Note: the PDK is modified. The flow below ran on ASAP7 with modified .lib files, in which the cells' delays, pin capacitances and power were randomly rescaled. The results are therefore not those of the original ASAP7. The other PDK files (.lef, .gds, wire RC) are unchanged.

`src/rtl/net_drive_arbiter.sv`:
```
// Round-robin arbiter for a shared 3x2 net array. One requester owns the net
// at a time, for at most MAX_HOLD cycles. A one-cycle bubble separates every
// pair of tenures. The resolved value is registered onto bus one cycle after
// each owned cycle.
module net_drive_arbiter #(
   parameter int N_REQ    = 4,
   parameter int W        = 6,
   parameter int MAX_HOLD = 4
) (
   input  logic               clk,
   input  logic               rst,
   input  logic [N_REQ-1:0]   req,
   input  logic [N_REQ-1:0]   rel,
   input  logic [N_REQ*W-1:0] drv_data,
   output logic [N_REQ-1:0]   gnt,
   output logic [W-1:0]       bus,
   output logic               bus_vld,
   output logic               conflict
);

   localparam int            OW        = (N_REQ > 1) ? $clog2(N_REQ) : 1;
   localparam logic [3:0]    HOLD_LAST = 4'(MAX_HOLD - 1);
   localparam logic [OW-1:0] OWNER_RST = OW'(N_REQ - 1);

   typedef enum logic [1:0] {IDLE = 2'd0, OWN = 2'd1, GAP = 2'd2} state_t;

   state_t           state_q, state_d;
   logic [N_REQ-1:0] gnt_q, gnt_d;
   logic [W-1:0]     bus_q, bus_d;
   logic             bus_vld_q, bus_vld_d;
   logic             conflict_q, conflict_d;
   logic [3:0]       hold_cnt_q, hold_cnt_d;
   logic [OW-1:0]    owner_q, owner_d;

   logic [OW-1:0]    idx;
   logic [OW-1:0]    winner;
   logic             found;
   logic             multi_req;
   logic             own_exit;
   logic [W-1:0]     own_data;

   // Round-robin search for the next winner, starting just after the last owner.
   // NOTE: every combinational output gets a default first, so no path leaves
   // a value unassigned and no latch is inferred.
   always_comb begin
      found  = 1'b0;
      winner = owner_q;
      idx    = '0;
      for (int k = 1; k <= N_REQ; k++) begin
         idx = OW'((int'(owner_q) + k) % N_REQ);
         if (!found && req[idx]) begin
            found  = 1'b1;
            winner = idx;
         end
      end
   end

   assign multi_req = ($countones(req) > 1);

   // Select the current owner's slice of the flattened driver data.
   always_comb begin
      own_data = '0;
      for (int i = 0; i < N_REQ; i++) begin
         if (owner_q == OW'(i)) own_data = drv_data[i*W +: W];
      end
   end

   // Only the owner's own req/rel can end a tenure; other requesters are ignored.
   assign own_exit = !req[owner_q] || rel[owner_q] || (hold_cnt_q == HOLD_LAST);

   // State register: every flop is reset synchronously and rst beats all transitions.
   // NOTE: sequential state uses non-blocking assignments, so every flop samples
   // pre-edge values regardless of statement order.
   always_ff @(posedge clk) begin
      if (rst) begin
         state_q    <= IDLE;
         gnt_q      <= '0;
         bus_q      <= '0;
         bus_vld_q  <= 1'b0;
         conflict_q <= 1'b0;
         hold_cnt_q <= '0;
         owner_q    <= OWNER_RST;
      end else begin
         state_q    <= state_d;
         gnt_q      <= gnt_d;
         bus_q      <= bus_d;
         bus_vld_q  <= bus_vld_d;
         conflict_q <= conflict_d;
         hold_cnt_q <= hold_cnt_d;
         owner_q    <= owner_d;
      end
   end

   // Next-state logic. The GAP cycle already arbitrates, so the bubble is exactly one cycle.
   always_comb begin
      state_d    = state_q;
      owner_d    = owner_q;
      hold_cnt_d = hold_cnt_q;
      case (state_q)
         IDLE, GAP: begin
            hold_cnt_d = '0;
            if (found) begin
               state_d = OWN;
               owner_d = winner;
            end else begin
               state_d = IDLE;
            end
         end
         OWN: begin
            if (own_exit) begin
               state_d    = GAP;
               hold_cnt_d = '0;
            end else begin
               hold_cnt_d = hold_cnt_q + 4'd1;
            end
         end
         default: begin
            state_d    = IDLE;
            hold_cnt_d = '0;
         end
      endcase
   end

   // Output logic: next values of the registered grant, bus and status pulses.
   always_comb begin
      gnt_d      = '0;
      bus_d      = bus_q;
      bus_vld_d  = 1'b0;
      conflict_d = 1'b0;
      case (state_q)
         IDLE, GAP: begin
            if (found) begin
               gnt_d[winner] = 1'b1;
               conflict_d    = multi_req;
            end
         end
         OWN: begin
            bus_d     = own_data;
            bus_vld_d = 1'b1;
            if (!own_exit) gnt_d[owner_q] = 1'b1;
         end
         default: ;
      endcase
   end

   assign gnt      = gnt_q;
   assign bus      = bus_q;
   assign bus_vld  = bus_vld_q;
   assign conflict = conflict_q;

endmodule

```
`config.mk`:
```
export PLATFORM = asap7
export DESIGN_NAME = net_drive_arbiter
export DESIGN_NICKNAME = d
export VERILOG_FILES = /design/src/rtl/net_drive_arbiter.sv
export SDC_FILE = /design/constraint.sdc
export NUM_CORES = 1
export LEC_CHECK = 0
export BUFFER_PORTS_ARGS = -buffer_cell BUFx4_ASAP7_75t_R
export CORE_UTILIZATION = 55
export CORNER = TC
export DETAILED_ROUTE_END_ITERATION = 8
export HOLD_SLACK_MARGIN = 15.0
export PLACE_DENSITY = 0.87
export RECOVER_POWER = 50
export SLEW_MARGIN = 0
export SYNTH_ARGS = -nofsm -noshare
export SYNTH_HDL_FRONTEND = slang
export SYNTH_SLANG_ARGS = --single-unit
export TC_NLDM_LIB_FILES = /design/modified/asap7sc7p5t_AO_RVT_TT_nldm_211120.lib /design/modified/asap7sc7p5t_INVBUF_RVT_TT_nldm_220122.lib /design/modified/asap7sc7p5t_OA_RVT_TT_nldm_211120.lib /design/modified/asap7sc7p5t_SIMPLE_RVT_TT_nldm_211120.lib /design/modified/asap7sc7p5t_SEQ_RVT_TT_nldm_220123.lib
export TNS_END_PERCENT = 100
```
`constraint.sdc`:
```
# times in ps, capacitances in fF
create_clock -name clk -period 554 [get_ports clk]
set_input_delay 27.7 -clock clk [delete_from_list [all_inputs] [get_ports clk]]
set_output_delay 27.7 -clock clk [all_outputs]
set_load 10 [all_outputs]
```
`asap7_excerpts/config.mk`:
```
# From asap7/config.mk (excerpt)
# The design's config.mk overrides what is set with ?=.
export DONT_USE_CELLS          = *x1p*_ASAP7* *xp*_ASAP7*
export DONT_USE_CELLS          += SDF* ICG*
export PLACE_DENSITY ?= 0.60
export MIN_ROUTING_LAYER       ?= M2
export MIN_CLK_ROUTING_LAYER   ?= M4
export MAX_ROUTING_LAYER       ?= M7
```
`asap7_excerpts/tech.lef`:
```
# From asap7/lef/asap7_tech_1x_201209.lef (excerpt)
LAYER M2
  TYPE ROUTING ;
  DIRECTION HORIZONTAL ;
  WIDTH 0.018 ;
  PITCH 0.045 0.036 ;
END M2
LAYER M3
  TYPE ROUTING ;
  DIRECTION VERTICAL ;
  PITCH 0.036 ;
  WIDTH 0.018 ;
END M3
LAYER M4
  TYPE ROUTING ;
  DIRECTION HORIZONTAL ;
  PITCH 0.048 ;
  WIDTH 0.024 ;
END M4
LAYER M5
  TYPE ROUTING ;
  DIRECTION VERTICAL ;
  PITCH 0.048 ;
  WIDTH 0.024 ;
END M5
LAYER M6
  TYPE ROUTING ;
  DIRECTION HORIZONTAL ;
  PITCH 0.064 ;
  WIDTH 0.032 ;
END M6
LAYER M7
  TYPE ROUTING ;
  DIRECTION VERTICAL ;
  PITCH 0.064 ;
  WIDTH 0.032 ;
  TYPE ROUTING ;
  DIRECTION VERTICAL ;
END M7
# From asap7/lef/asap7sc7p5t_28_R_1x_220121a.lef (excerpt)
SITE asap7sc7p5t
  CLASS CORE ;
  SIZE 0.054 BY 0.270 ;
END asap7sc7p5t
```
`asap7_excerpts/setRC.tcl`:
```
# From asap7/setRC.tcl (excerpt)
# Resistance in kohm and capacitance in fF, per um of wire. Final timing uses extracted values instead.
set_layer_rc -layer M2 -resistance 4.62311E-02 -capacitance 1.84542E-01
set_layer_rc -layer M3 -resistance 3.63251E-02 -capacitance 1.53955E-01
set_layer_rc -layer M4 -resistance 2.03083E-02 -capacitance 1.89434E-01
set_layer_rc -layer M5 -resistance 1.93005E-02 -capacitance 1.71593E-01
set_layer_rc -layer M6 -resistance 1.18619E-02 -capacitance 1.76146E-01
set_layer_rc -layer M7 -resistance 1.25311E-02 -capacitance 1.47030E-01
set_wire_rc -signal -resistance 3.23151E-02 -capacitance 1.73323E-01
set_wire_rc -clock -resistance 5.13971E-02 -capacitance 1.44549E-01
```
`asap7_excerpts/modified/cells.lib`:
```
/* modified .lib: these are not the original PDK's values */
/* An excerpt, not the whole library; the values are the modified ones that the flow read. Cells:
   for some kinds of gate, the type with the most instances after synthesis (run 1). It also covers
   part of the worst setup path after layout (run 1). Some of that path's arcs have their delay
   table, with only the index points near the path's slews and loads. Where several tables fit an
   arc's edges, the slowest sets its delay; tables that set no delay on this path are left out.
   Further tables are examples, with their first few index points only. Units and nominal
   conditions, the same in each file, are given once. Other cells, attributes and tables are
   omitted. */
/* /design/modified/asap7sc7p5t_AO_RVT_TT_nldm_211120.lib (modified) */
library (asap7sc7p5t_AO_RVT_TT_nldm_211120) {
  delay_model : table_lookup;
  capacitive_load_unit (1,ff);
  leakage_power_unit : "1pW";
  time_unit : "1ps";
  voltage_unit : "1V";
  input_threshold_pct_fall : 50;
  input_threshold_pct_rise : 50;
  nom_voltage : 0.7;
  output_threshold_pct_fall : 50;
  output_threshold_pct_rise : 50;
  slew_lower_threshold_pct_fall : 10;
  slew_lower_threshold_pct_rise : 10;
  slew_upper_threshold_pct_fall : 90;
  slew_upper_threshold_pct_rise : 90;
  lu_table_template (delay_template_7x7_x1) {
    variable_1 : input_net_transition;
    variable_2 : total_output_net_capacitance;
  }
  cell (AO32x1_ASAP7_75t_R) {
    area : 0.11664;
    pin (Y) {
      direction : output;
      function : "(A1 * A2 * A3) + (B1 * B2)";
      timing () {
        related_pin : "B2";
        timing_sense : positive_unate;
        timing_type : combinational;
        when : "(A1 * A2 * !A3 * B1)";
        cell_rise (delay_template_7x7_x1) {
          index_1 ("20, 40, 80");
          index_2 ("0.72, 1.44, 2.88");
          values ( \
            "25.8142, 29.7228, 36.327", \
            "29.7342, 33.7043, 40.3682", \
            "35.6608, 39.7754, 46.6179" \
          );
        }
      }
    }
    pin (A1) {
      direction : input;
      capacitance : 0.507423;
    }
    pin (A2) {
      direction : input;
      capacitance : 0.421041;
    }
    pin (A3) {
      direction : input;
      capacitance : 0.46998;
    }
    pin (B1) {
      direction : input;
      capacitance : 0.447482;
    }
    pin (B2) {
      direction : input;
      capacitance : 0.405144;
    }
  }
  cell (AOI211x1_ASAP7_75t_R) {
    area : 0.17496;
    leakage_power () {
      value : 124.918;
    }
    pin (Y) {
      direction : output;
      function : "(!A1 * !B * !C) + (!A2 * !B * !C)";
    }
    pin (A1) {
      direction : input;
      capacitance : 0.829566;
    }
    pin (A2) {
      direction : input;
      capacitance : 0.914109;
    }
    pin (B) {
      direction : input;
      capacitance : 0.889479;
    }
    pin (C) {
      direction : input;
      capacitance : 0.973832;
    }
  }
}
/* /design/modified/asap7sc7p5t_INVBUF_RVT_TT_nldm_220122.lib (modified) */
library (asap7sc7p5t_INVBUF_RVT_TT_nldm_211120) {
  lu_table_template (delay_template_7x7_x1) {
    variable_1 : input_net_transition;
    variable_2 : total_output_net_capacitance;
  }
  power_lut_template (power_template_7x7_x1) {
    variable_1 : input_transition_time;
    variable_2 : total_output_net_capacitance;
  }
  cell (BUFx2_ASAP7_75t_R) {
    area : 0.0729;
    leakage_power () {
      value : 94.1339;
    }
    pin (Y) {
      direction : output;
      function : "A";
      timing () {
        related_pin : "A";
        timing_sense : positive_unate;
        timing_type : combinational;
        cell_rise (delay_template_7x7_x1) {
          index_1 ("5, 10");
          index_2 ("1.44, 2.88, 5.76");
          values ( \
            "25.1945, 30.1272, 39.016", \
            "27.8392, 32.6683, 41.7199" \
          );
        }
      }
    }
    pin (A) {
      direction : input;
      capacitance : 0.507565;
    }
  }
  cell (INVx1_ASAP7_75t_R) {
    area : 0.04374;
    leakage_power () {
      value : 45.0197;
    }
    pin (Y) {
      direction : output;
      function : "!A";
      timing () {
        related_pin : "A";
        timing_sense : negative_unate;
        timing_type : combinational;
        cell_fall (delay_template_7x7_x1) {
          index_1 ("80, 160, 320");
          index_2 ("2.88, 5.76, 11.52");
          values ( \
            "51.1228, 72.5995, 104.776", \
            "68.3229, 98.1416, 141.879", \
            "90.2211, 131.406, 192.004" \
          );
        }
      }
      internal_power () {
        related_pin : "A";
        rise_power (power_template_7x7_x1) {
          index_1 ("5, 10, 20");
          index_2 ("0.72, 1.44, 2.88");
          values ( \
            "0.172638, 0.177155, 0.180207", \
            "0.165057, 0.169318, 0.170623", \
            "0.162398, 0.165092, 0.170447" \
          );
        }
      }
    }
    pin (A) {
      direction : input;
      capacitance : 0.638526;
    }
  }
}
/* /design/modified/asap7sc7p5t_OA_RVT_TT_nldm_211120.lib (modified) */
library (asap7sc7p5t_OA_RVT_TT_nldm_211120) {
  lu_table_template (delay_template_7x7_x1) {
    variable_1 : input_net_transition;
    variable_2 : total_output_net_capacitance;
  }
  power_lut_template (power_template_7x7_x1) {
    variable_1 : input_transition_time;
    variable_2 : total_output_net_capacitance;
  }
  cell (OA211x2_ASAP7_75t_R) {
    area : 0.11664;
    leakage_power () {
      value : 204.395;
    }
    pin (Y) {
      direction : output;
      function : "(A1 * B * C) + (A2 * B * C)";
      timing () {
        related_pin : "C";
        timing_sense : positive_unate;
        timing_type : combinational;
        when : "(A1 * A2 * B)";
        cell_fall (delay_template_7x7_x1) {
          index_1 ("40, 80, 160");
          index_2 ("1.44, 2.88");
          values ( \
            "70.6791, 76.4558", \
            "91.0096, 96.8804", \
            "122.829, 129.355" \
          );
        }
      }
      internal_power () {
        related_pin : "C";
        when : "(!A1 * A2 * B)";
        rise_power (power_template_7x7_x1) {
          index_1 ("5, 10, 20");
          index_2 ("1.44, 2.88, 5.76");
          values ( \
            "0.182451, 0.188444, 0.196101", \
            "0.18054, 0.186668, 0.194851", \
            "0.179179, 0.184837, 0.192528" \
          );
        }
      }
    }
    pin (A1) {
      direction : input;
      capacitance : 0.400235;
    }
    pin (A2) {
      direction : input;
      capacitance : 0.423865;
    }
    pin (B) {
      direction : input;
      capacitance : 0.322926;
    }
    pin (C) {
      direction : input;
      capacitance : 0.331652;
    }
  }
}
/* /design/modified/asap7sc7p5t_SIMPLE_RVT_TT_nldm_211120.lib (modified) */
library (asap7sc7p5t_SIMPLE_RVT_TT_nldm_211120) {
  lu_table_template (delay_template_7x7_x1) {
    variable_1 : input_net_transition;
    variable_2 : total_output_net_capacitance;
  }
  cell (AND2x2_ASAP7_75t_R) {
    area : 0.08748;
    leakage_power () {
      value : 160.271;
    }
    pin (Y) {
      direction : output;
      function : "(A * B)";
    }
    pin (A) {
      direction : input;
      capacitance : 0.333495;
    }
    pin (B) {
      direction : input;
      capacitance : 0.363162;
    }
  }
  cell (AND3x1_ASAP7_75t_R) {
    area : 0.08748;
    pin (Y) {
      direction : output;
      function : "(A * B * C)";
      timing () {
        related_pin : "A";
        timing_sense : positive_unate;
        timing_type : combinational;
        cell_rise (delay_template_7x7_x1) {
          index_1 ("10, 20, 40, 80");
          index_2 ("2.88, 5.76");
          values ( \
            "30.7492, 41.6429", \
            "33.3426, 44.214", \
            "38.0037, 48.8944", \
            "44.122, 55.2294" \
          );
        }
      }
    }
    pin (A) {
      direction : input;
      capacitance : 0.406931;
    }
    pin (B) {
      direction : input;
      capacitance : 0.38158;
    }
    pin (C) {
      direction : input;
      capacitance : 0.38108;
    }
  }
  cell (MAJx2_ASAP7_75t_R) {
    area : 0.13122;
    leakage_power () {
      value : 180.91;
    }
    pin (Y) {
      direction : output;
      function : "(A * B) + (A * C) + (B * C)";
      timing () {
        related_pin : "A";
        timing_sense : positive_unate;
        timing_type : combinational;
        cell_rise (delay_template_7x7_x1) {
          index_1 ("5, 10, 20");
          index_2 ("1.44, 2.88, 5.76");
          values ( \
            "33.3639, 39.2843, 49.3365", \
            "35.6351, 41.5436, 51.5954", \
            "40.6152, 46.5007, 56.5512" \
          );
        }
      }
    }
    pin (A) {
      direction : input;
      capacitance : 0.585666;
    }
    pin (B) {
      direction : input;
      capacitance : 1.10516;
    }
    pin (C) {
      direction : input;
      capacitance : 0.93983;
    }
  }
  cell (NAND2x1_ASAP7_75t_R) {
    area : 0.08748;
    leakage_power () {
      value : 87.5861;
    }
    pin (Y) {
      direction : output;
      function : "(!A) + (!B)";
      timing () {
        related_pin : "A";
        timing_sense : negative_unate;
        timing_type : combinational;
        cell_rise (delay_template_7x7_x1) {
          index_1 ("5, 10");
          index_2 ("0.72, 1.44, 2.88");
          values ( \
            "10.3771, 13.3413, 19.1228", \
            "12.0925, 15.154, 20.9162" \
          );
        }
      }
    }
    pin (A) {
      direction : input;
      capacitance : 0.752539;
    }
    pin (B) {
      direction : input;
      capacitance : 0.752652;
    }
  }
  cell (NOR2x1_ASAP7_75t_R) {
    area : 0.08748;
    leakage_power () {
      value : 78.7803;
    }
    pin (Y) {
      direction : output;
      function : "(!A * !B)";
      timing () {
        related_pin : "B";
        timing_sense : negative_unate;
        timing_type : combinational;
        cell_rise (delay_template_7x7_x1) {
          index_1 ("20, 40, 80");
          index_2 ("1.44, 2.88");
          values ( \
            "21.0475, 28.7586", \
            "27.1505, 37.0546", \
            "35.0561, 48.2801" \
          );
        }
      }
    }
    pin (A) {
      direction : input;
      capacitance : 0.89121;
    }
    pin (B) {
      direction : input;
      capacitance : 0.90529;
    }
  }
  cell (OR3x1_ASAP7_75t_R) {
    area : 0.08748;
    leakage_power () {
      value : 84.9564;
    }
    pin (Y) {
      direction : output;
      function : "(A) + (B) + (C)";
      timing () {
        related_pin : "A";
        timing_sense : positive_unate;
        timing_type : combinational;
        cell_rise (delay_template_7x7_x1) {
          index_1 ("5, 10");
          index_2 ("0.72, 1.44, 2.88");
          values ( \
            "13.0386, 16.0377, 21.7371", \
            "14.6808, 17.6742, 23.3826" \
          );
        }
      }
    }
    pin (A) {
      direction : input;
      capacitance : 0.632915;
    }
    pin (B) {
      direction : input;
      capacitance : 0.591776;
    }
    pin (C) {
      direction : input;
      capacitance : 0.592082;
    }
  }
  cell (XOR2x2_ASAP7_75t_R) {
    area : 0.16038;
    leakage_power () {
      value : 167.506;
    }
    pin (Y) {
      direction : output;
      function : "(A * !B) + (!A * B)";
      timing () {
        related_pin : "A";
        timing_sense : positive_unate;
        timing_type : combinational;
        when : "!B";
        cell_rise (delay_template_7x7_x1) {
          index_1 ("5, 10");
          index_2 ("1.44, 2.88");
          values ( \
            "23.5173, 27.5057", \
            "24.7488, 28.7345" \
          );
        }
      }
    }
    pin (A) {
      direction : input;
      capacitance : 0.782711;
    }
    pin (B) {
      direction : input;
      capacitance : 0.826226;
    }
  }
}
/* /design/modified/asap7sc7p5t_SEQ_RVT_TT_nldm_220123.lib (modified) */
library (asap7sc7p5t_SEQ_RVT_TT_nldm_220123) {
  lu_table_template (delay_template_7x7) {
    variable_1 : input_net_transition;
    variable_2 : total_output_net_capacitance;
  }
  power_lut_template (passive_power_template_7x1) {
    variable_1 : input_transition_time;
  }
  cell (DFFHQNx1_ASAP7_75t_R) {
    area : 0.2916;
    leakage_power () {
      value : 179.195;
    }
    pin (QN) {
      direction : output;
      function : "IQN";
      timing () {
        related_pin : "CLK";
        timing_sense : non_unate;
        timing_type : rising_edge;
        cell_rise (delay_template_7x7) {
          index_1 ("40, 80");
          index_2 ("5.76, 11.52");
          values ( \
            "110.919, 142.371", \
            "120.811, 152.256" \
          );
        }
      }
    }
    pin (CLK) {
      direction : input;
      capacitance : 0.34181;
      internal_power () {
        when : "(!D * !QN)";
        fall_power (passive_power_template_7x1) {
          index_1 ("5, 10, 20");
          values ( \
            "0.717296, 0.713006, 0.705632" \
          );
        }
      }
    }
    pin (D) {
      direction : input;
      capacitance : 0.402352;
    }
    ff (IQN,IQNN) {
      clocked_on : "CLK";
      next_state : "!D";
    }
  }
}
```
The following results are with the modified .lib, not the original.
# Use of the excerpt's cells after synthesis (run 1)
[synth_cell_usage]
columns = ["cell_type", "count", "total_area_um2"]
rows = [
  ["INVx1", 32, 1.400],
  ["DFFHQNx1", 20, 5.832],
  ["OA211x2", 16, 1.866],
  ["NAND2x1", 16, 1.400],
  ["AOI211x1", 7, 1.225],
  ["AND2x2", 7, 0.612],
  ["BUFx2", 6, 0.437],
  ["AO32x1", 5, 0.583],
  ["AND3x1", 4, 0.350],
  ["NOR2x1", 4, 0.350],
  ["OR3x1", 3, 0.262],
  ["XOR2x2", 2, 0.321],
  ["MAJx2", 1, 0.131],
  ["types not in the excerpt (13)", 31, 3.543],
  ["all cells", 154, 18.312],
]

# Worst setup path after layout (run 1), arc by arc
# With extracted wires. A load is pins plus wire; the timer also models wire resistance, so a delay can differ from the table's value at that load.
[layout_path_start]
path_kind = "register to register"
launch_clock_arrival_ps = 64.9
[layout_path_arcs]
columns = ["cell_type", "pins", "edges", "wire_delay_in_ps", "in_slew_ps", "output_load_fF", "cell_delay_ps"]
rows = [
  ["DFFHQNx1", "CLK -> QN", "rise -> rise", 0.0, 42.3, 8.79, 127.7],
  ["INVx1", "A -> Y", "rise -> fall", 0.4, 119.0, 5.30, 80.8],
  ["OA211x2", "C -> Y", "fall -> fall", 0.3, 98.1, 0.93, 96.1],
  ["NOR2x1", "B -> Y", "fall -> rise", 0.0, 22.2, 1.91, 24.3],
  ["AND3x1", "A -> Y", "rise -> rise", 0.1, 31.4, 4.39, 41.5],
  ["AO32x1", "B2 -> Y", "rise -> rise", 0.4, 42.1, 0.49, 28.7],
]
[layout_path_end]
t_arrival_ps = 465.1
required_time_ps = 607.4
slack_ps = 142.3

The following results are with the modified .lib, not the original.
==> impl_metrics.json, run 1 <==
{
  "cts-htree-levels": 1,
  "start_kind": "register",
  "setup_violations": 0,
  "p_leak_nw": 18.07,
  "fin_tns_setup_ps": 0,
  "maxSlewHeadroom_pct": 60.57,
  "arrival_ps": 465,
  "min_to": "hold_cnt_q[2]$_SDFF_PP0_",
  "grt_pass1_vias": 1452,
  "dieArea_um2": 60.37,
  "synth_top_area_share_pct": 31.85,
  "netlist_area_um2": 18.31,
  "track_usage_pct": 7.733,
  "cts-root-buf": "BUFx2",
  "synthesis.nets": 188,
  "hold_viol": 0,
  "rr_startpoint": "owner_q[1]$_SDFFE_PP1P_",
  "drt_iter0_drc": 27,
  "hold_start": "rel[2]",
  "fin_crit_ps": 411.7,
  "ys_types": 26,
  "hold_path_depth": 4,
  "dr_wl_m3_um": 172,
  "maxCapViolCount": 0,
  "grt_pass1_wl_um": 606,
  "power_mw": 0.1528,
  "final_cell_mix": "BUFx4, INVx1, DFFHQNx1, BUFx2",
  "grt-ovfl-total": 0,
  "ios": 46,
  "finish.utilization_pct": 72.19,
  "wl_m2_um": 121,
  "core_area_um2": 32.46,
  "hold_path.class": "in -> reg",
  "cts_num_sinks": 20,
  "ys_warn_count": 1,
  "vias": 1451,
  "fin_crit_sh_pct": 74.31,
  "synth.avg_cell_area_um2": 0.1189,
  "drv_slew": 0,
  "rr_worst_depth": 5,
  "cts_resized": 0,
  "cp_max_fo": 15,
  "die_w_um": 7.770,
  "dp_hpwl_um": 298.6,
  "r2r_end": "gnt[2]$_SDFF_PP0_",
  "multi_input_area_um2": 9.944,
  "fill_cells": 170,
  "clk_pin_slew_ps": 45,
  "wl_m4_um": 27,
  "layout_commonest_cell": "BUFx4",
  "rsz0062_at_grt": "no",
  "cts_tree": "built",
  "gp_congestion": 0.4988,
  "postSynthCellCount": 154,
  "drive_gt1_share_pct": 48.24,
  "r2r_slack_ps": 142,
  "crit_path_end_kind": "register",
  "drtAntennaViolNets": 0,
  "status": "complete, no violations",
  "tightestPinTransition_ps": 126.2,
  "synthTopCellsByArea": "DFFHQNx1, OA211x2, INVx1",
  "clockBufferDepth": 2,
  "cts_buffers": 3,
  "diodes": 0,
  "initial_core_util_pct": 56.42,
  "drtPass1Iterations": 3,
  "num_rows": 21,
  "ir_drop_mv": 4.359,
  "fin_skew_ps": 5.263,
  "worst-endpoint-required_ps": 607,
  "drc_errors": 0,
  "area_delta_synth_final_pct": 27.95,
  "chipHeight_um": 7.770,
  "grt_max_degree": 26,
  "path_class": "reg -> reg",
  "drt-total-wl_um": 352,
  "powerDensity_mw_per_mm2": 6522,
  "fin_nets": 234,
  "clock.fmax_ghz": 2.429,
  "clock_latency_ps": 66,
  "post_drt_via_cell_ratio": 6.021,
  "seq_area_frac_synth_pct": 31.85,
  "port_buffers": 45,
  "yosysTopAreaCell": "DFFHQNx1",
  "routedWlPerCell_um": 1.461,
  "synth-seq-cells": 20,
  "regArea_um2": 5.832
}
per-stage QoR:
| stage | hold slack [ps] | instance area (µm²) | setup WS [ps] | std cells |
|---|---|---|---|---|
| floorplan | 43.62 | 18.31 | 223.9 | 154 |
| global placement | 69.62 | 23.14 | 155.5 | 232 |
| detailed placement | 70.59 | 23.14 | 146.0 | 232 |
| CTS | 15.93 | 23.71 | 145.3 | 240 |
| global route | 23.19 | 23.43 | 123.7 | 241 |
| finish | 24.65 | 23.43 | 142.3 | 241 |
worst max path at each step:
stage                               end                    start  slack [ps]  cells after the start
2_1_floorplan  hold_cnt_q[2]$_SDFF_PP0_  owner_q[1]$_SDFFE_PP1P_         224                      8
3_3_place_gp          gnt[2]$_SDFF_PP0_  owner_q[1]$_SDFFE_PP1P_         155                      5
3_5_place_dp          gnt[2]$_SDFF_PP0_  owner_q[1]$_SDFFE_PP1P_         146                      5
4_1_cts               gnt[1]$_SDFF_PP0_  owner_q[1]$_SDFFE_PP1P_         145                      5
5_1_grt               gnt[2]$_SDFF_PP0_  owner_q[1]$_SDFFE_PP1P_         124                      5
6_report              gnt[2]$_SDFF_PP0_  owner_q[1]$_SDFFE_PP1P_         142                      5
logic make-up after synthesis:
| logic type | after synthesis | synth area share (%) |
|---|---|---|
| AO/OA/AOI/OAI | 50 | 33.28 |
| buffers and inverters | 43 | 13.85 |
| AND/OR/NAND/NOR | 38 | 18.55 |
| flip-flops | 20 | 31.85 |
| XOR/XNOR | 2 | 1.752 |
| adder cells (fa/ha/maj) | 1 | 0.7166 |
metal layers:
layer	GRT usage, %	vias up	share of wire, %
M7	0	-	0
M6	0	0	0
M5	4.506	0	8.5
M4	1.681	33	7.7
M3	15.09	85	49
M2	16.69	727	34
M1	-	606	-
area by class of cell:
cell class,count,share of cell area [%]
multi-input cells,91,42.44
flip-flops and latches,20,24.89
repair buffers,51,20.04
inverters,33,6.223
well taps,42,5.227
clock buffers,3,0.9334
clock inverters,1,0.2489
what timing repair did:
action / in CTS / in global routing
endpoints found under the hold margin: 10 / 1
hold buffers: 4 / 1
setup buffers: 0 / 0
synthesized netlist by cell type:
master and n:
AND4x1 1, BUFx2 6, AO32x1 5, AOI211x1 7
NAND2x2 1, AO22x1 1, NOR2x1 4, AND3x1 4
OA211x2 16, BUFx6f 2, AND2x2 7, AO21x1 4
NAND2x1 16, AOI221x1 1, OA21x2 11, INVx1 32
XOR2x2 2, INVx2 1, MAJx2 1, OR2x2 2
OR3x1 3, OAI21x1 4, AO221x1 1, DFFHQNx1 20
BUFx3 1, BUFx12f 1
critical path, stage by stage, from the launching register on:
cell,delay (ps)
DFFHQNx1,128
INVx1,81
OA211x2,96
NOR2x1,24
AND3x1,41
AO32x1,29
sequential cells by signal (all words and copies together), names as in the netlist:
register,cells
conflict,1
hold_cnt_q,4
state_q,2
gnt,4
bus_vld,1
bus,6
owner_q,2
where the power goes:
group	switching [mW]	internal [mW]
registers	0.00535	0.0635
logic	0.0327	0.0315
clock network	0.0111	0.00857
No activity file was read; power rests on OpenSTA's default activity.
==> run 2: changes to the inputs <==
Settings changed: CORE_UTILIZATION 55 to 47, PLACE_DENSITY 0.87 to 0.8.
Clock period 554 ps to 375 ps, I/O delays scaled along.
The following results are with the modified .lib, not the original.
==> impl_metrics.json, run 2 (synthesis results as in run 1) <==
{
  "layout_commonest_cell": "BUFx4",
  "fill_cells": 207,
  "fin_crit_ps": 339.7,
  "powerDensity_mw_per_mm2": 9631,
  "drive_gt1_share_pct": 49.25,
  "drt_iter0_drc": 28,
  "drt-total-wl_um": 379,
  "cts-root-buf": "BUFx2",
  "rsz0062_at_grt": "no",
  "hold_viol": 0,
  "routedWlPerCell_um": 1.547,
  "cts_tree": "built",
  "final_cell_mix": "BUFx4, INVx1, BUFx2",
  "track_usage_pct": 7.254,
  "fin_crit_sh_pct": 90.59,
  "gp_congestion": 0.4789,
  "area_delta_synth_final_pct": 29.22,
  "p_leak_nw": 18.22,
  "drtPass1Iterations": 2,
  "vias": 1484,
  "fin_nets": 236,
  "numPlacedInstances": 235,
  "worst-endpoint-required_ps": 423,
  "grt_max_degree": 25,
  "dieArea_um2": 67.93,
  "grt_pass1_wl_um": 634,
  "initial_core_util_pct": 49.64,
  "fin_skew_ps": 4.785,
  "finish.utilization_pct": 64.15,
  "start_kind": "register",
  "hold_path.class": "in -> reg",
  "tightestPinTransition_ps": 89.47,
  "chipHeight_um": 8.242,
  "ios": 46,
  "port_buffers": 45,
  "grt_pass1_vias": 1436,
  "cts_num_sinks": 20,
  "fin_tns_setup_ps": 0,
  "setup_violations": 0,
  "cts_setup_buffers": 0,
  "cts_buffers": 3,
  "arrival_ps": 388,
  "drtAntennaViolNets": 0,
  "cp_max_fo": 24,
  "post_drt_via_cell_ratio": 6.057,
  "drv_slew": 0,
  "clock.fmax_ghz": 2.944,
  "clk_pin_slew_ps": 42,
  "die_w_um": 8.242,
  "clock_latency_ps": 67,
  "status": "complete, no violations",
  "stdcell_count": 245,
  "dp_hpwl_um": 317.4,
  "ir_drop_mv": 3.254,
  "diodes": 0,
  "drc_errors": 0,
  "maxCapViolCount": 0,
  "core_area_um2": 36.89,
  "num_rows": 22,
  "clockBufferDepth": 2,
  "maxSlewHeadroom_pct": 72.04,
  "crit_path_end_kind": "register",
  "cts-htree-levels": 1,
  "grt-ovfl-total": 0,
  "largest_reg_flops": 6,
  "path_class": "reg -> reg"
}
run 2: cell types whose count changed in the layout (fill, tap and decap cells not counted):
cell,delta
BUFx2,+1
BUFx3,+1
DFFHQNx1,-1
DFFHQNx2,+1
run 2: repair_timing:
item | 4_1_cts | 5_1_grt
setup endpoints to repair | 0 | 2
endpoints found under the hold margin | 11 | 0
gates resized for setup | 0 | 1
hold buffers | 6 | 0
run 2: worst paths after layout:
kind                            from                       to  slack (ps)  depth (start not counted)
max          owner_q[0]$_SDFFE_PP1P_      bus[1]$_SDFFE_PP0P_          35                          5
min                           req[1]  owner_q[1]$_SDFFE_PP1P_          24                          4
max reg2reg  owner_q[0]$_SDFFE_PP1P_      bus[1]$_SDFFE_PP0P_          35                          5
min reg2reg      bus[2]$_SDFFE_PP0P_      bus[2]$_SDFFE_PP0P_          72                          1
run 2: through the flow:
| step | hold WS (ps) | setup WS [ps] | power, mW | instance area [µm²] |
|---|---|---|---|---|
| 6_report | 24.24 | 35.29 | 0.2279 | 23.66 |
| 5_1_grt | 24.61 | 26.77 | 0.2340 | 23.66 |
| 4_1_cts | 23.46 | 13.75 | 0.2336 | 24.00 |
| 3_5_place_dp | 60.11 | 18.55 | 0.2055 | 23.28 |
| 3_3_place_gp | 60.32 | 30.55 | 0.2040 | 23.28 |
| 2_1_floorplan | 34.67 | 44.91 | 0.1798 | 18.31 |
run 2: report_power, final:
part	internal, mW	leakage [nW]	switching, mW
sequential	0.0940	3.53	0.00653
clock	0.0126	0.186	0.0163
combinational	0.0479	14.5	0.0505
run 2: worst max-delay path, cell delays in order (launching register included):
cell and delay, ps:
DFFHQNx2 120, BUFx3 78, NAND2x1 16, OA211x2 54
OA21x2 38, AOI211x1 14
run 2: area by class of cell:
cell class,instances,area [µm²],area share [%]
Clock buffer,3,0.2187,0.9242
Timing Repair Buffer,53,4.855,20.52
Inverter,33,1.458,6.161
Sequential cell,20,5.847,24.71
Multi-Input combinational cell,91,9.944,42.02
Tap cell,44,1.283,5.422
Clock inverter,1,0.05832,0.2465
run 2: metal layers:
layer	up-vias	global-route usage, %	wire length [µm]
M1	610	-	-
M5	0	3.479	27
M7	-	0	0
M6	0	0	0
M3	75	14.64	186
M2	766	14.78	137
M4	33	2.518	28
==> run 3: changes to the inputs <==
Settings changed: CORE_MARGIN set to 0.75, CTS_BUF_LIST set to BUFx4_ASAP7_75t_R BUFx8_ASAP7_75t_R BUFx16f_ASAP7_75t_R.
The following results are with the modified .lib, not the original.
==> impl_metrics.json, run 3 (synthesis results as in run 1) <==
{
  "hold_path_depth": 4,
  "post_drt_via_cell_ratio": 6.098,
  "fin_crit_ps": 355.0,
  "place_area_um2": 23.28,
  "cts_resized": 0,
  "chipHeight_um": 7.742,
  "path_class": "reg -> reg",
  "drtAntennaViolNets": 0,
  "internal_power_mw": 0.1640,
  "port_buffers": 45,
  "diodes": 0,
  "tightestPinTransition_ps": 137.8,
  "rr_worst_depth": 5,
  "cts-htree-levels": 1,
  "die_w_um": 7.742,
  "core_area_um2": 36.89,
  "drt_iter0_drc": 45,
  "clock.fmax_ghz": 2.817,
  "clock_latency_ps": 76,
  "switchingPower_mw": 0.07294,
  "num_rows": 22,
  "ios": 46,
  "fin_area_um2": 23.77,
  "drtPass1Iterations": 2,
  "drive_gt1_share_pct": 48.76,
  "swShare_pct": 30.79,
  "cp_max_fo": 24,
  "setup_violations": 0,
  "grt_max_degree": 25,
  "cts-root-buf": "BUFx4",
  "dp_hpwl_um": 284.5,
  "power_frac_seq_pct": 42.4,
  "arrival_ps": 416,
  "cts_buffers": 3,
  "fin_crit_sh_pct": 94.66,
  "powerDensity_mw_per_mm2": 9969,
  "gp_congestion": 0.4980,
  "drv_slew": 0,
  "track_usage_pct": 7.926,
  "grt_pass1_vias": 1481,
  "final_cell_mix": "BUFx4, INVx1, DFFHQNx1",
  "fill_cells": 208,
  "cts_tree": "built",
  "largest_reg_flops": 6,
  "p_clk_share_pct": 15.9,
  "dieArea_um2": 59.94,
  "worst-endpoint-required_ps": 436,
  "status": "complete, no violations",
  "clk_pin_slew_ps": 30,
  "vias": 1494,
  "maxCapViolCount": 0,
  "rsz0062_at_grt": "no",
  "grt-ovfl-total": 0,
  "combPwrFrac_pct": 41.6,
  "cts_num_sinks": 20,
  "initial_core_util_pct": 49.64,
  "p_leak_nw": 18.33,
  "fin_tns_setup_ps": 0,
  "start_kind": "register",
  "crit_path_end_kind": "register",
  "maxSlewHeadroom_pct": 56.94,
  "area_delta_synth_final_pct": 29.78,
  "fin_nets": 236,
  "layout_commonest_cell": "BUFx4",
  "grt_pass1_wl_um": 605,
  "drt-total-wl_um": 349,
  "clockBufferDepth": 2,
  "fin_skew_ps": 3.478,
  "hold_viol": 0,
  "routedWlPerCell_um": 1.424,
  "hold_path.class": "in -> reg",
  "ir_drop_mv": 2.989,
  "drc_errors": 0
}
==> run 3: routing by layer <==
metal,wire [µm],GRT usage [%],vias to the layer above
M7,0,0,-
M6,0,0,0
M5,26,4.286,0
M4,23,1.566,35
M3,166,15.80,81
M2,132,16.95,768
M1,-,-,610
==> run 3: power by group through the flow <==
stage / registers (mW) / logic, mW / clock network, mW
final: 0.101 / 0.0986 / 0.0378
after floorplan: 0.102 / 0.0774 / 0
after global placement: 0.104 / 0.100 / 0
after detailed placement: 0.104 / 0.101 / 0
after global routing: 0.101 / 0.103 / 0.0404
after CTS: 0.101 / 0.103 / 0.0380
==> run 3: stage by stage <==
step	power [mW]	hold slack [ps]	setup slack (ps)	util (%)	instances
CTS	0.2419	18.55	22.15	65.30	245
global placement	0.2039	60.18	26.36	63.12	235
global route	0.2449	18.78	5.032	64.43	245
detailed placement	0.2051	59.95	19.27	63.12	235
finish	0.2369	19.45	20.03	64.43	245
floorplan	0.1798	34.67	44.91	-	154
==> run 3: repair_timing <==
action,in CTS,in global routing
endpoints found under the hold margin,12,0
setup buffers,0,0
hold buffers,6,0
==> run 3: layout make-up <==
cell class                      instances  area, µm²  share of cell area (%)
Multi-Input combinational cell         91      9.944                   41.84
Sequential cell                        20      5.832                   24.54
Timing Repair Buffer                   53      4.884                   20.55
Inverter                               33      1.458                   6.135
Tap cell                               44      1.283                   5.399
Clock buffer                            3     0.3062                   1.288
Clock inverter                          1    0.05832                  0.2454
==> run 3: worst paths after layout <==
check,startpoint,endpoint,slack (ps)
worst max-delay path,owner_q[0]$_SDFFE_PP1P_,bus[1]$_SDFFE_PP0P_,20
worst min-delay path,req[1],owner_q[1]$_SDFFE_PP1P_,19
worst max register to register,owner_q[0]$_SDFFE_PP1P_,bus[1]$_SDFFE_PP0P_,20
worst min register to register,state_q[1]$_SDFFE_PP0P_,bus_vld$_SDFF_PP0_,72
==> run 3: worst max-delay path, stage by stage (launching register included) <==
cell and delay (ps):
DFFHQNx1 130, BUFx3 87, NAND2x1 15, OA211x2 51, OA21x2 39, AOI211x1 14
